`src/rtl/audio_pkg.sv`:
```
// Shared constants and state type for the I2S audio transmit path.
// Frame geometry is fixed at 64 bit-clock slots per stereo frame.
package audio_pkg;
   localparam int FRAME_SLOTS    = 64;
   localparam int LEFT_MSB_SLOT  = 1;
   localparam int RIGHT_MSB_SLOT = 33;

   typedef enum logic {
      IDLE,
      RUN
   } tx_state_t;
endpackage

```
`src/rtl/audio_fifo.sv`:
```
// Small power-of-two sample FIFO with occupancy count.
// Pushes while full and pops while empty are ignored.
module audio_fifo #(
   parameter int WIDTH = 20,
   parameter int DEPTH = 4
) (
   input  logic                   clock,
   input  logic                   reset,
   input  logic                   push,
   input  logic [WIDTH-1:0]       wdata,
   input  logic                   pop,
   output logic [WIDTH-1:0]       rdata,
   output logic [$clog2(DEPTH):0] level
);
   localparam int AW = $clog2(DEPTH);

   logic [WIDTH-1:0] mem [DEPTH];
   logic [AW-1:0]    wptr;
   logic [AW-1:0]    rptr;
   logic             do_push;
   logic             do_pop;

   assign do_push = push && (level != (AW+1)'(DEPTH));
   assign do_pop  = pop && (level != '0);
   assign rdata   = mem[rptr];

   always_ff @(posedge clock) begin
      if (do_push) mem[wptr] <= wdata;
   end

   always_ff @(posedge clock) begin
      if (reset) begin
         wptr  <= '0;
         rptr  <= '0;
         level <= '0;
      end else begin
         if (do_push) wptr <= wptr + 1'b1;
         if (do_pop) rptr <= rptr + 1'b1;
         case ({do_push, do_pop})
            2'b10:   level <= level + 1'b1;
            2'b01:   level <= level - 1'b1;
            default: level <= level;
         endcase
      end
   end
endmodule

```
`src/rtl/dac_i2s_tx.sv`:
```
// Mono-to-stereo I2S transmitter fed by a CPU output port through a FIFO.
// All serial outputs are registered; data and word select move as bclk falls.
module dac_i2s_tx #(
   parameter int DWIDTH    = 32,
   parameter int SAMPLEW   = 20,
   parameter int BCLKDIV   = 2,
   parameter int FIFODEPTH = 4
) (
   input  logic                         clock,
   input  logic                         reset,
   input  logic                         wvalid,
   input  logic [DWIDTH-1:0]            wdata,
   output logic                         wready,
   input  logic                         enable,
   input  logic                         underrun_clr,
   output logic                         bclk,
   output logic                         lrclk,
   output logic                         sdata,
   output logic                         underrun,
   output logic [$clog2(FIFODEPTH):0]   level
);
   import audio_pkg::*;

   localparam int LW    = $clog2(FIFODEPTH) + 1;
   localparam int DIVW  = $clog2(2 * BCLKDIV);
   localparam int SLOTW = $clog2(FRAME_SLOTS);
   localparam logic [DIVW-1:0] DIV_LAST = DIVW'(2 * BCLKDIV - 1);
   localparam logic [DIVW-1:0] DIV_HIGH = DIVW'(BCLKDIV);

   tx_state_t          state;
   logic [DIVW-1:0]    div;
   logic [SLOTW-1:0]   slot;
   logic [SAMPLEW-1:0] sample;
   logic [SAMPLEW-1:0] rdata;
   logic               push;
   logic               pop;
   logic               empty;
   logic               slot_end;
   logic               frame_end;
   logic [DIVW-1:0]    div_n;
   logic [SLOTW-1:0]   slot_n;
   logic [SAMPLEW-1:0] sample_n;
   logic [6:0]         pos;
   logic [SAMPLEW-1:0] shifted;
   logic               bit_n;
   logic               unused_hi;

   assign unused_hi = ^wdata[DWIDTH-1:SAMPLEW];

   assign wready    = level != LW'(FIFODEPTH);
   assign push      = wvalid && wready;
   assign empty     = level == '0;
   assign slot_end  = div == DIV_LAST;
   assign frame_end = (state == RUN) && slot_end &&
                      (slot == SLOTW'(FRAME_SLOTS - 1));
   assign pop       = enable && !empty &&
                      ((state == IDLE) || frame_end);

   audio_fifo #(
      .WIDTH (SAMPLEW),
      .DEPTH (FIFODEPTH)
   ) u_fifo (
      .clock (clock),
      .reset (reset),
      .push  (push),
      .wdata (wdata[SAMPLEW-1:0]),
      .pop   (pop),
      .rdata (rdata),
      .level (level)
   );

   // Position of the next slot relative to its channel MSB slot.
   always_comb begin
      div_n    = slot_end ? '0 : div + 1'b1;
      slot_n   = slot_end ? slot + 1'b1 : slot;
      sample_n = sample;
      if (frame_end) sample_n = empty ? '0 : rdata;
      pos      = 7'(slot_n) - 7'(slot_n[SLOTW-1] ? RIGHT_MSB_SLOT
                                                 : LEFT_MSB_SLOT);
      shifted  = sample_n << pos;
      bit_n    = !pos[6] && (pos < 7'(SAMPLEW)) &&
                 shifted[SAMPLEW-1];
   end

   always_ff @(posedge clock) begin
      if (reset) begin
         state    <= IDLE;
         div      <= '0;
         slot     <= '0;
         sample   <= '0;
         bclk     <= 1'b0;
         lrclk    <= 1'b0;
         sdata    <= 1'b0;
         underrun <= 1'b0;
      end else begin
         if (frame_end && enable && empty) underrun <= 1'b1;
         else if (underrun_clr) underrun <= 1'b0;

         unique case (state)
            IDLE: begin
               if (enable && !empty) begin
                  state  <= RUN;
                  div    <= '0;
                  slot   <= '0;
                  sample <= rdata;
               end
            end
            RUN: begin
               if (frame_end && !enable) begin
                  state <= IDLE;
                  div   <= '0;
                  slot  <= '0;
                  bclk  <= 1'b0;
                  lrclk <= 1'b0;
                  sdata <= 1'b0;
               end else begin
                  div    <= div_n;
                  slot   <= slot_n;
                  sample <= sample_n;
                  bclk   <= div_n >= DIV_HIGH;
                  if (div_n == '0) begin
                     lrclk <= slot_n[SLOTW-1];
                     sdata <= bit_n;
                  end
               end
            end
         endcase
      end
   end
endmodule

```
`config.mk`:
```
export PLATFORM = asap7
export DESIGN_NAME = dac_i2s_tx
export DESIGN_NICKNAME = d
export VERILOG_FILES = /design/src/rtl/audio_pkg.sv /design/src/rtl/audio_fifo.sv /design/src/rtl/dac_i2s_tx.sv
export SDC_FILE = /design/constraint.sdc
export NUM_CORES = 1
export LEC_CHECK = 0
export ABC_AREA = 1
export BUFFER_PORTS_ARGS = -buffer_cell BUFx2_ASAP7_75t_R
export CELL_PAD_IN_SITES_DETAIL_PLACEMENT = 1
export CELL_PAD_IN_SITES_GLOBAL_PLACEMENT = 1
export CORE_ASPECT_RATIO = 1.5
export CORE_UTILIZATION = 50
export CORNER = BC
export CTS_BUF_LIST = BUFx4_ASAP7_75t_R BUFx8_ASAP7_75t_R
export CTS_CLUSTER_DIAMETER = 50
export CTS_CLUSTER_SIZE = 14
export DETAILED_ROUTE_END_ITERATION = 8
export PLACE_DENSITY_LB_ADDON = 0.25
export SKIP_LAST_GASP = 1
export SYNTH_ARGS = -nofsm -noshare
export SYNTH_HDL_FRONTEND = slang
export SYNTH_SLANG_ARGS = --single-unit
```
`constraint.sdc`:
```
# times in ps, capacitances in fF
create_clock -name clock -period 370 [get_ports clock]
set_clock_uncertainty 20 [all_clocks]
set_input_delay 74 -clock clock [delete_from_list [all_inputs] [get_ports clock]]
set_output_delay 74 -clock clock [all_outputs]
set_load 10 [all_outputs]
```
==> summary.md, run 1 <==
| Metric | Value |
|---|---|
| Largest area contributor in the netlist | DFFHQNx1 |
| Seq/Total Area, Yosys | 0.370 |
| Wirelength per Cell | 2.05 um |
| Yosys warns | 1 |
| Core area | 189 um2 |
| IO buf count | 32 |
| Pwr Density | 19200 nW/um2 |
| Synth Flop Type | DFFHQNx1 |
| Reg clk slew, reported paths | 12 ps |
| Worst Path Required | 406 ps |
| Total number of vias | 6418 |
| Overflow after GRT | 0 |
| Initial DRC count | 54 |
| Synth-to-layout area growth | 8.19% |
| Syn Nets | 814 |
| Detailed-route DRC error count | 0 |
| H-tree Lvls | 4 |
| Post-DRT Antenna Nets | 0 |
| Leakage Power | 0.0625 uW |
| Root Buffer | BUFx4 |
| Hold_ws | 12.3 ps |
| Fin. max-slew vios | 0 |
| RSZ-0062 raised after global routing | no |
| CP Max Fanout | 41 |
| Main combinational cell family by area after synthesis | compound AO/OA/AOI/OAI gates |
| HPWL after DPL | 1320 um |
| Vias in the first global route | 6657 |
| Worst setup path category | reg -> reg |
| M3 wire len | 1050 um |
| Post-CTS Hold Buffers | 0 |
| CP Launch Type | register |
| Die height | 19.0 um |
| Fin Setup TNS | 0 ps |
| Max cap viols | 0 |
| Netlist cell types | 28 |
| Synth top cells by count | 138 x NAND2x1, 122 x DFFHQNx1, 94 x AO21x1 |
| CTS Buf Count | 17 |
| Pre-Repair DR Iteration Count | 4 |
| Slew @ Worst Pin | 130 ps |
| CTS resizes | 0 |
| Setup Buffers After CTS | 0 |
| Routed length on M4 | 87 um |
| Post-Synthesis Cells | 777 |
| Routability Congestion | 0.527 |
| Count leader, synth | NAND2x1 |
| Status | finished, final reports clean |
| Final hold viol count | 0 |
| VDD IR max | 11.4 mV |
| CTS tree | done |
| Die X | 13.3 um |
| Final count of negative-setup-slack endpoints | 0 |
| Die Area | 253 um2 |
| Starting Density | 0.509 |
| Nets | 832 |
| Synth Cell Area | 96.1 um2 |
| Post-synthesis adder-cell area fraction | 0 |
| Post-synthesis xor/xnor area fraction | 0.0100 |
| Tcrit/Tclk final | 0.805 |
| Complex-gate fraction of the synthesized area | 0.309 |
| Max Used Layer | M5 |
| WL final | 1900 um |
| Hold Crit Class | in -> reg |
| Simple-gate share of the synthesized area | 0.238 |
| Max Fclk | 3360 MHz |
| All-Layer GR Usage | 0.0961 |
| Rows | 62 |
| Clock latency at the later pin of the worst-skew pair | 59 ps |
| Worst path arrival time | 334 ps |
| Largest net degree at the start of global routing | 42 |
| Top Ports | 45 |
| Ant diodes | 0 |
| Synth area leaders | DFFHQNx1 37%, NAND2x1 13%, AO21x1 8.6% |
| Ys async rst share | 0 |
| Crit. End Element | register |
| Post-layout minimum cycle time | 298 ps |
| WL M2 | 725 um |
| Via/cell ratio | 6.90 |
| CTS max path bufs | 2 |
| Clk sinks | 122 |
| Fraction of layout cells with a size suffix above 1 | 0.243 |
| Worst relative slew slack | 0.594 |
| #FFs+latches synth | 122 |
| Global-route wire length before repair | 3150 um |
| Post-synth top area share | 0.370 |
| Syn Area/Cell | 0.124 um2 |
cell usage in the layout, fill, tap and decap left out, types with 2 or more instances in the layout:
cell | Yosys | layout
BUFx4 | 0 | 2
AO22x1 | 6 | 6
DFFHQNx1 | 122 | 122
NOR3x1 | 4 | 4
INVx3 | 0 | 3
BUFx8 | 0 | 21
BUFx2 | 40 | 32
OA21x2 | 77 | 77
AOI211x1 | 7 | 7
OR2x2 | 4 | 4
BUFx3 | 2 | 12
INVx1 | 69 | 69
OAI21x1 | 31 | 31
AOI221x1 | 6 | 6
XOR2x2 | 6 | 6
AOI21x1 | 48 | 48
OA211x2 | 8 | 8
AND3x1 | 16 | 16
NAND2x1 | 138 | 138
AO21x1 | 94 | 94
INVx2 | 1 | 4
NOR2x1 | 61 | 61
AND2x2 | 22 | 22
NAND3x1 | 6 | 6
cell families (layout without fill, tap and decap cells):
kind of cell | Yosys count | in the layout
AO/OA/AOI/OAI | 279 | 279
AND/OR/NAND/NOR | 252 | 252
flip-flops | 122 | 122
buffers and inverters | 118 | 147
XOR/XNOR | 6 | 6
worst paths after layout:
kind	slack, ps	end	cells past startpoint	start
min	12	u_fifo.mem[0][12]	2	wdata[12]
max	72	sample[14]	7	slot[2]
max reg2reg	72	sample[14]	7	slot[2]
min reg2reg	25	sample[1]	1	sample[1]
critical path, cell delays in order (launching register included):
cell and delay [ps]:
DFFHQNx1 50, NOR2x1 19, NAND3x1 27, NOR3x1 38
AO21x1 26, BUFx3 37, AO21x1 29, OA211x2 22
routing by layer:
layer	vias to the layer above	track usage
M7	-	0
M6	0	0
M5	0	0.0248
M4	38	0.0222
M3	183	0.220
M2	3598	0.196
M1	2599	-
flip-flops by register name (all words and copies together), names as in the netlist, named ones only:
signal	flops
bclk	1
u_fifo.wptr	2
u_fifo.rptr	2
lrclk	1
underrun	1
div	2
state	1
slot	6
sample	20
u_fifo.level	3
sdata	1
u_fifo.mem	80
power breakdown:
part | internal (uW) | leakage, uW | total, uW | switching (uW)
clock network | 277 | 0.00367 | 474 | 197
logic | 318 | 0.0403 | 668 | 351
registers | 755 | 0.0185 | 855 | 100
total | 1350 | 0.0625 | 2000 | 647
per-stage QoR:
step | util | area, um2 | cells | total power (uW) | setup slack, ps
after CTS | 0.550 | 104 | 930 | 2010 | 75.1
after global placement | 0.527 | 99.6 | 900 | 1520 | 79.7
final | 0.550 | 104 | 930 | 2000 | 72.1
after floorplan | - | 96.1 | 777 | 1470 | 86.6
after detailed placement | 0.527 | 99.6 | 900 | 1540 | 73.3
after global routing | 0.550 | 104 | 930 | 2060 | 64.6
final cells by class:
class	count	area, um2
multi-input combinational	537	53.5
fill	1348	85.0
clock buffer	23	3.88
timing repair buffer	45	3.53
clock inverter	7	0.496
sequential	122	35.6
tap	124	3.62
inverter	72	3.34
No activity file was read; power rests on OpenSTA's default activity.
==> run 2: changes to the inputs <==
CORE_UTILIZATION = 45   (was 50)
clock period = 260 ps   (was 370 ps; I/O delays follow)
==> summary.md, run 2 (synthesis gave the netlist of run 1 again) <==
| Metric | Value |
|---|---|
| Nets | 889 |
| Most common cell after layout, fill and taps aside | NAND2x1 |
| Max Fclk | 3920 MHz |
| Worst path arrival time | 284 ps |
| Most frequent cells in the layout | 136 x NAND2x1, 122 x DFFHQNx1, 94 x AO21x1 |
| Fin. max-slew vios | 0 |
| Wirelength per Cell | 2.00 um |
| Die Area | 277 um2 |
| CP Launch Type | register |
| Area of the multi-input gates | 53.6 um2 |
| Die height | 19.9 um |
| Rows | 65 |
| Non-Filler Instances | 994 |
| Hold Crit Class | in -> reg |
| CP cell instances | NOR2x2 -> BUFx6f -> XOR2x2 -> OAI21x1 -> XOR2x2 -> OAI21x1 -> NAND3x1 -> NAND3x1 -> NAND2x1 -> NAND2x1 -> AOI21x1 |
| Final hold viol count | 0 |
| Top Ports | 45 |
| Post-DRT Antenna Nets | 0 |
| Number of cells on the worst reg-to-reg path | 11 |
| WL final | 1980 um |
| Post-layout minimum cycle time | 255 ps |
| Starting Density | 0.461 |
| Largest net degree at the start of global routing | 41 |
| Via/cell ratio | 6.64 |
| CP Max Fanout | 6 |
| Vias in the first global route | 6820 |
| Pre-CTS WS | -0.151 ps |
| All-Layer GR Usage | 0.0904 |
| Largest Register | u_fifo.mem |
| M3 wire len | 1100 um |
| Total number of vias | 6599 |
| Routed length on M4 | 88 um |
| DP Area | 103 um2 |
| RSZ-0062 raised after global routing | yes |
| Final instance area | 110 um2 |
| CP startpoint | div[0] |
| Max reg flops | 80 |
| Synth-to-layout area growth | 14.1% |
| Initial DRC count | 84 |
| Final count of negative-setup-slack endpoints | 0 |
| Critical path's slowest cell | DFFHQNx1 |
| Filler Cell Count | 1443 |
| Biggest regs | u_fifo.mem x80, sample x20, slot x6 |
| Pre-Repair DR Iteration Count | 3 |
| Pwr Density | 26100 nW/um2 |
| HPWL after DPL | 1360 um |
| Ant diodes | 0 |
| Tcrit/Tclk final | 0.980 |
| CTS Buf Count | 17 |
| Global-route wire length before repair | 3200 um |
| Fraction of layout cells with a size suffix above 1 | 0.297 |
| Register area | 35.6 um2 |
| Worst setup path category | reg -> reg |
| Die X | 13.9 um |
| Clock latency at the later pin of the worst-skew pair | 60 ps |
| Leakage Power | 0.0689 uW |
| CTS max path bufs | 2 |
| Detailed-route DRC error count | 0 |
| CTS tree | done |
| Routability Congestion | 0.539 |
| Worst relative slew slack | 0.604 |
| Final setup margin | 5.13 ps |
| Reg clk slew, reported paths | 12 ps |
| WP buf/inv | 1 |
| H-tree Lvls | 4 |
| VDD IR max | 5.64 mV |
| Crit-path max cell delay | 46 ps |
| WL M2 | 746 um |
| Core area | 208 um2 |
| IO buf count | 32 |
| Placed Cells | 936 |
| Clk sinks | 122 |
| Slew @ Worst Pin | 127 ps |
| WP depth | 11 |
| Root Buffer | BUFx4 |
| Worst Path Required | 289 ps |
| Overflow after GRT | 0 |
| Max cap viols | 0 |
| Crit Reg-Reg Startpoint | div[0] |
| Status | finished, final reports clean |
| Hold Crit Depth | 3 |
| Hold_sp | wdata[4] |
| Delay-heaviest family, CP | XOR/XNOR gates |
| Crit. End Element | register |
==> run 2: cell types whose count changed in the layout (fill, tap and decap cells not counted), moves of 2 or more <==
cell and delta:
BUFx2 +22, BUFx3 +21, BUFx6f +12, BUFx4 +4
BUFx8 -3, NAND2x1 -2, NAND2x2 +2
==> run 2: repair_timing <==
action	4_1_cts	5_1_grt
setup buffers	0	4
gates resized for setup	0	4
setup endpoints to repair	0	9
endpoints found under the hold margin	62	4
hold buffers	19	3
==> run 2: worst paths after layout <==
kind	endpoint	slack, ps
worst max-delay path	sdata	5
worst min-delay path	u_fifo.mem[0][4]	3
worst max register to register	sdata	5
worst min register to register	sample[17]	25
==> run 2: stage by stage <==
stage | setup TNS (ps) | util | hold slack [ps] | total power, uW
floorplan | -6.41 | - | 22.3 | 2090
global placement | 0 | 0.495 | 23.8 | 2190
detailed placement | -0.151 | 0.495 | 23.7 | 2220
CTS | 0 | 0.522 | 0.00328 | 2870
global route | -5.96 | 0.526 | 0.0513 | 2950
finish | 0 | 0.526 | 3.02 | 2860
==> run 2: layout make-up <==
| cell class | count | area share |
|---|---|---|
| tap | 130 | 0.0346 |
| sequential | 122 | 0.325 |
| inverter | 72 | 0.0306 |
| clock buffer | 23 | 0.0334 |
| timing repair buffer | 102 | 0.0823 |
| clock inverter | 8 | 0.00506 |
| multi-input combinational | 537 | 0.489 |
==> run 2: power by group <==
group | total (uW) | switching, uW | internal [uW]
logic | 997 | 516 | 481
clock network | 653 | 281 | 372
registers | 1210 | 140 | 1070
==> run 2: metal layers <==
layer / part of all wire / global-route usage / vias up
M1: - / - / 2714
M2: 0.38 / 0.180 / 3670
M3: 0.56 / 0.209 / 172
M4: 0.044 / 0.0211 / 43
M5: 0.023 / 0.0242 / 0
M6: 0 / 0 / 0
M7: 0 / 0 / -
==> run 2: tightest hold or removal path: cells and delay by family <==
family / cells / cell delay, ps
buffers and inverters: 2 / 25
AO/OA/AOI/OAI: 1 / 17
==> run 3: changes to the inputs <==
BUFFER_PORTS_ARGS = unset   (was -buffer_cell BUFx2_ASAP7_75t_R)
CORE_UTILIZATION = 40   (was 45)
CTS_BUF_LIST = BUFx8_ASAP7_75t_R   (was BUFx4_ASAP7_75t_R BUFx8_ASAP7_75t_R)
DONT_BUFFER_PORTS = 1   (was unset)
==> summary.md, run 3 (synthesis gave the netlist of run 1 again) <==
| Metric | Value |
|---|---|
| Switching share of power | 0.330 |
| Max reg flops | 80 |
| Fraction of layout cells with a size suffix above 1 | 0.273 |
| Synth-to-layout area growth | 12.1% |
| Post-DRT Antenna Nets | 0 |
| CTS tree | done |
| Fin. max-slew vios | 0 |
| Hold Crit Class | in -> reg |
| Final count of negative-setup-slack endpoints | 0 |
| Status | finished, final reports clean |
| Clock latency at the later pin of the worst-skew pair | 48 ps |
| Clk sinks | 122 |
| Reg clk slew, reported paths | 11 ps |
| Total number of vias | 6450 |
| Switching Power | 930 uW |
| Top Ports | 45 |
| Global-route wire length before repair | 3250 um |
| Die height | 21.0 um |
| WP depth | 12 |
| Final hold viol count | 0 |
| Crit. End Element | register |
| Power Total | 2820 uW |
| Worst path arrival time | 278 ps |
| CTS Buf Count | 17 |
| Overflow after GRT | 0 |
| Routed length on M4 | 93 um |
| Wirelength per Cell | 2.02 um |
| Max Fclk | 3890 MHz |
| Clock power share | 0.221 |
| Worst Path Required | 280 ps |
| Crit-path max cell delay | 44 ps |
| HPWL after DPL | 1430 um |
| Pwr Density | 26200 nW/um2 |
| Sequential group share of total power | 0.431 |
| Tcrit/Tclk final | 0.989 |
| M3 wire len | 1120 um |
| WL M2 | 719 um |
| Worst setup path category | reg -> reg |
| Logic pwr share | 0.348 |
| Final Core Density | 0.453 |
| Rows | 70 |
| All-Layer GR Usage | 0.0833 |
| Routability Congestion | 0.510 |
| DP Area | 101 um2 |
| Biggest regs | u_fifo.mem x80, sample x20, slot x6 |
| Die X | 14.7 um |
| Delay-heaviest family, CP | XOR/XNOR gates |
| Most frequent cells in the layout | 136 x NAND2x1, 122 x DFFHQNx1, 94 x AO21x1 |
| Final instance area | 108 um2 |
| VDD IR max | 4.83 mV |
| CTS max path bufs | 2 |
| CP Launch Type | register |
| Detailed-route DRC error count | 0 |
| WP buf/inv | 2 |
| Via/cell ratio | 6.59 |
| P_int | 1890 uW |
| Die Area | 307 um2 |
| Hold_ws | 3.27 ps |
| Leakage Power | 0.0674 uW |
| Number of cells on the worst reg-to-reg path | 12 |
| Vias in the first global route | 6729 |
| Worst relative slew slack | 0.602 |
| Initial DRC count | 92 |
| Hold Crit Depth | 2 |
| Most common cell after layout, fill and taps aside | NAND2x1 |
| RSZ-0062 raised after global routing | yes |
| Largest net degree at the start of global routing | 41 |
| Slew @ Worst Pin | 127 ps |
| Max cap viols | 0 |
| H-tree Lvls | 4 |
| IO buf count | 0 |
| Core area | 238 um2 |
| WL final | 1970 um |
| Pre-Repair DR Iteration Count | 4 |
| Starting Density | 0.404 |
| Largest Register | u_fifo.mem |
| CP cell instances | NOR2x2 -> BUFx6f -> XOR2x2 -> OAI21x1 -> XOR2x2 -> INVx6 -> OAI21x1 -> NAND3x1 -> NAND3x1 -> NAND2x1 -> NAND2x1 -> AOI21x1 |
| Root Buffer | BUFx8 |
| Critical path's slowest cell | DFFHQNx1 |
| CP Max Fanout | 7 |
| Nets | 864 |
| Ant diodes | 0 |
| Post-layout minimum cycle time | 257 ps |
-- run 3: changes by cell type in the layout (fill, tap and decap cells not counted), moves of 2 or more --
cell,before,now
BUFx2,54,31
BUFx4,6,0
INVx1,68,71
INVx2,5,8
INVx3,4,2
-- run 3: per-layer routing --
metal,part of all wire,up-vias,GRT usage
M7,0,-,0
M6,0,0,0
M5,0.021,0,0.0218
M4,0.047,35,0.0218
M3,0.57,163,0.194
M2,0.36,3588,0.162
M1,-,2664,-
-- run 3: final timing paths --
path,slack [ps],end,startpoint
worst max-delay path,3,sdata,div[0]
worst min-delay path,3,u_fifo.mem[3][5],wdata[5]
worst max register to register,3,sdata,div[0]
worst min register to register,24,sample[6],sample[6]
-- run 3: worst register-to-register path, stage by stage (launching register included) --
cell,delay (ps)
DFFHQNx1,44
NOR2x2,17
BUFx6f,18
XOR2x2,27
OAI21x1,13
XOR2x2,35
INVx6,15
OAI21x1,12
NAND3x1,12
NAND3x1,10
NAND2x1,10
NAND2x1,9
AOI21x1,9
-- run 3: repair_timing --
action | CTS | global route
hold endpoints to repair | 85 | 0
hold buffers | 31 | 0
setup buffers | 0 | 4
endpoints found under the setup margin | 0 | 9
gates resized for setup | 0 | 3
-- run 3: metrics by stage --
| step | setup WS, ps | instances | setup TNS (ps) |
|---|---|---|---|
| floorplan | -6.41 | 777 | -6.41 |
| global placement | -3.57 | 913 | -3.57 |
| detailed placement | -3.99 | 913 | -3.99 |
| CTS | 1.84 | 975 | 0 |
| global route | -6.37 | 979 | -9.60 |
| finish | 2.85 | 979 | 0 |
-- run 3: power by group through the flow --
stage	combinational (uW)	clock [uW]	sequential, uW
floorplan	863	0	1220
global placement	938	0	1230
detailed placement	955	0	1240
CTS	987	631	1220
global route	1030	654	1230
finish	981	624	1210
-- run 3: cell type report --
class	count	area (um2)
fillers	1560	130
multi-input cells	537	53.6
flip-flops and latches	122	35.6
repair buffers	77	7.01
well taps	140	4.08
inverters	72	3.35
clock buffers	19	3.32
clock inverters	12	0.714
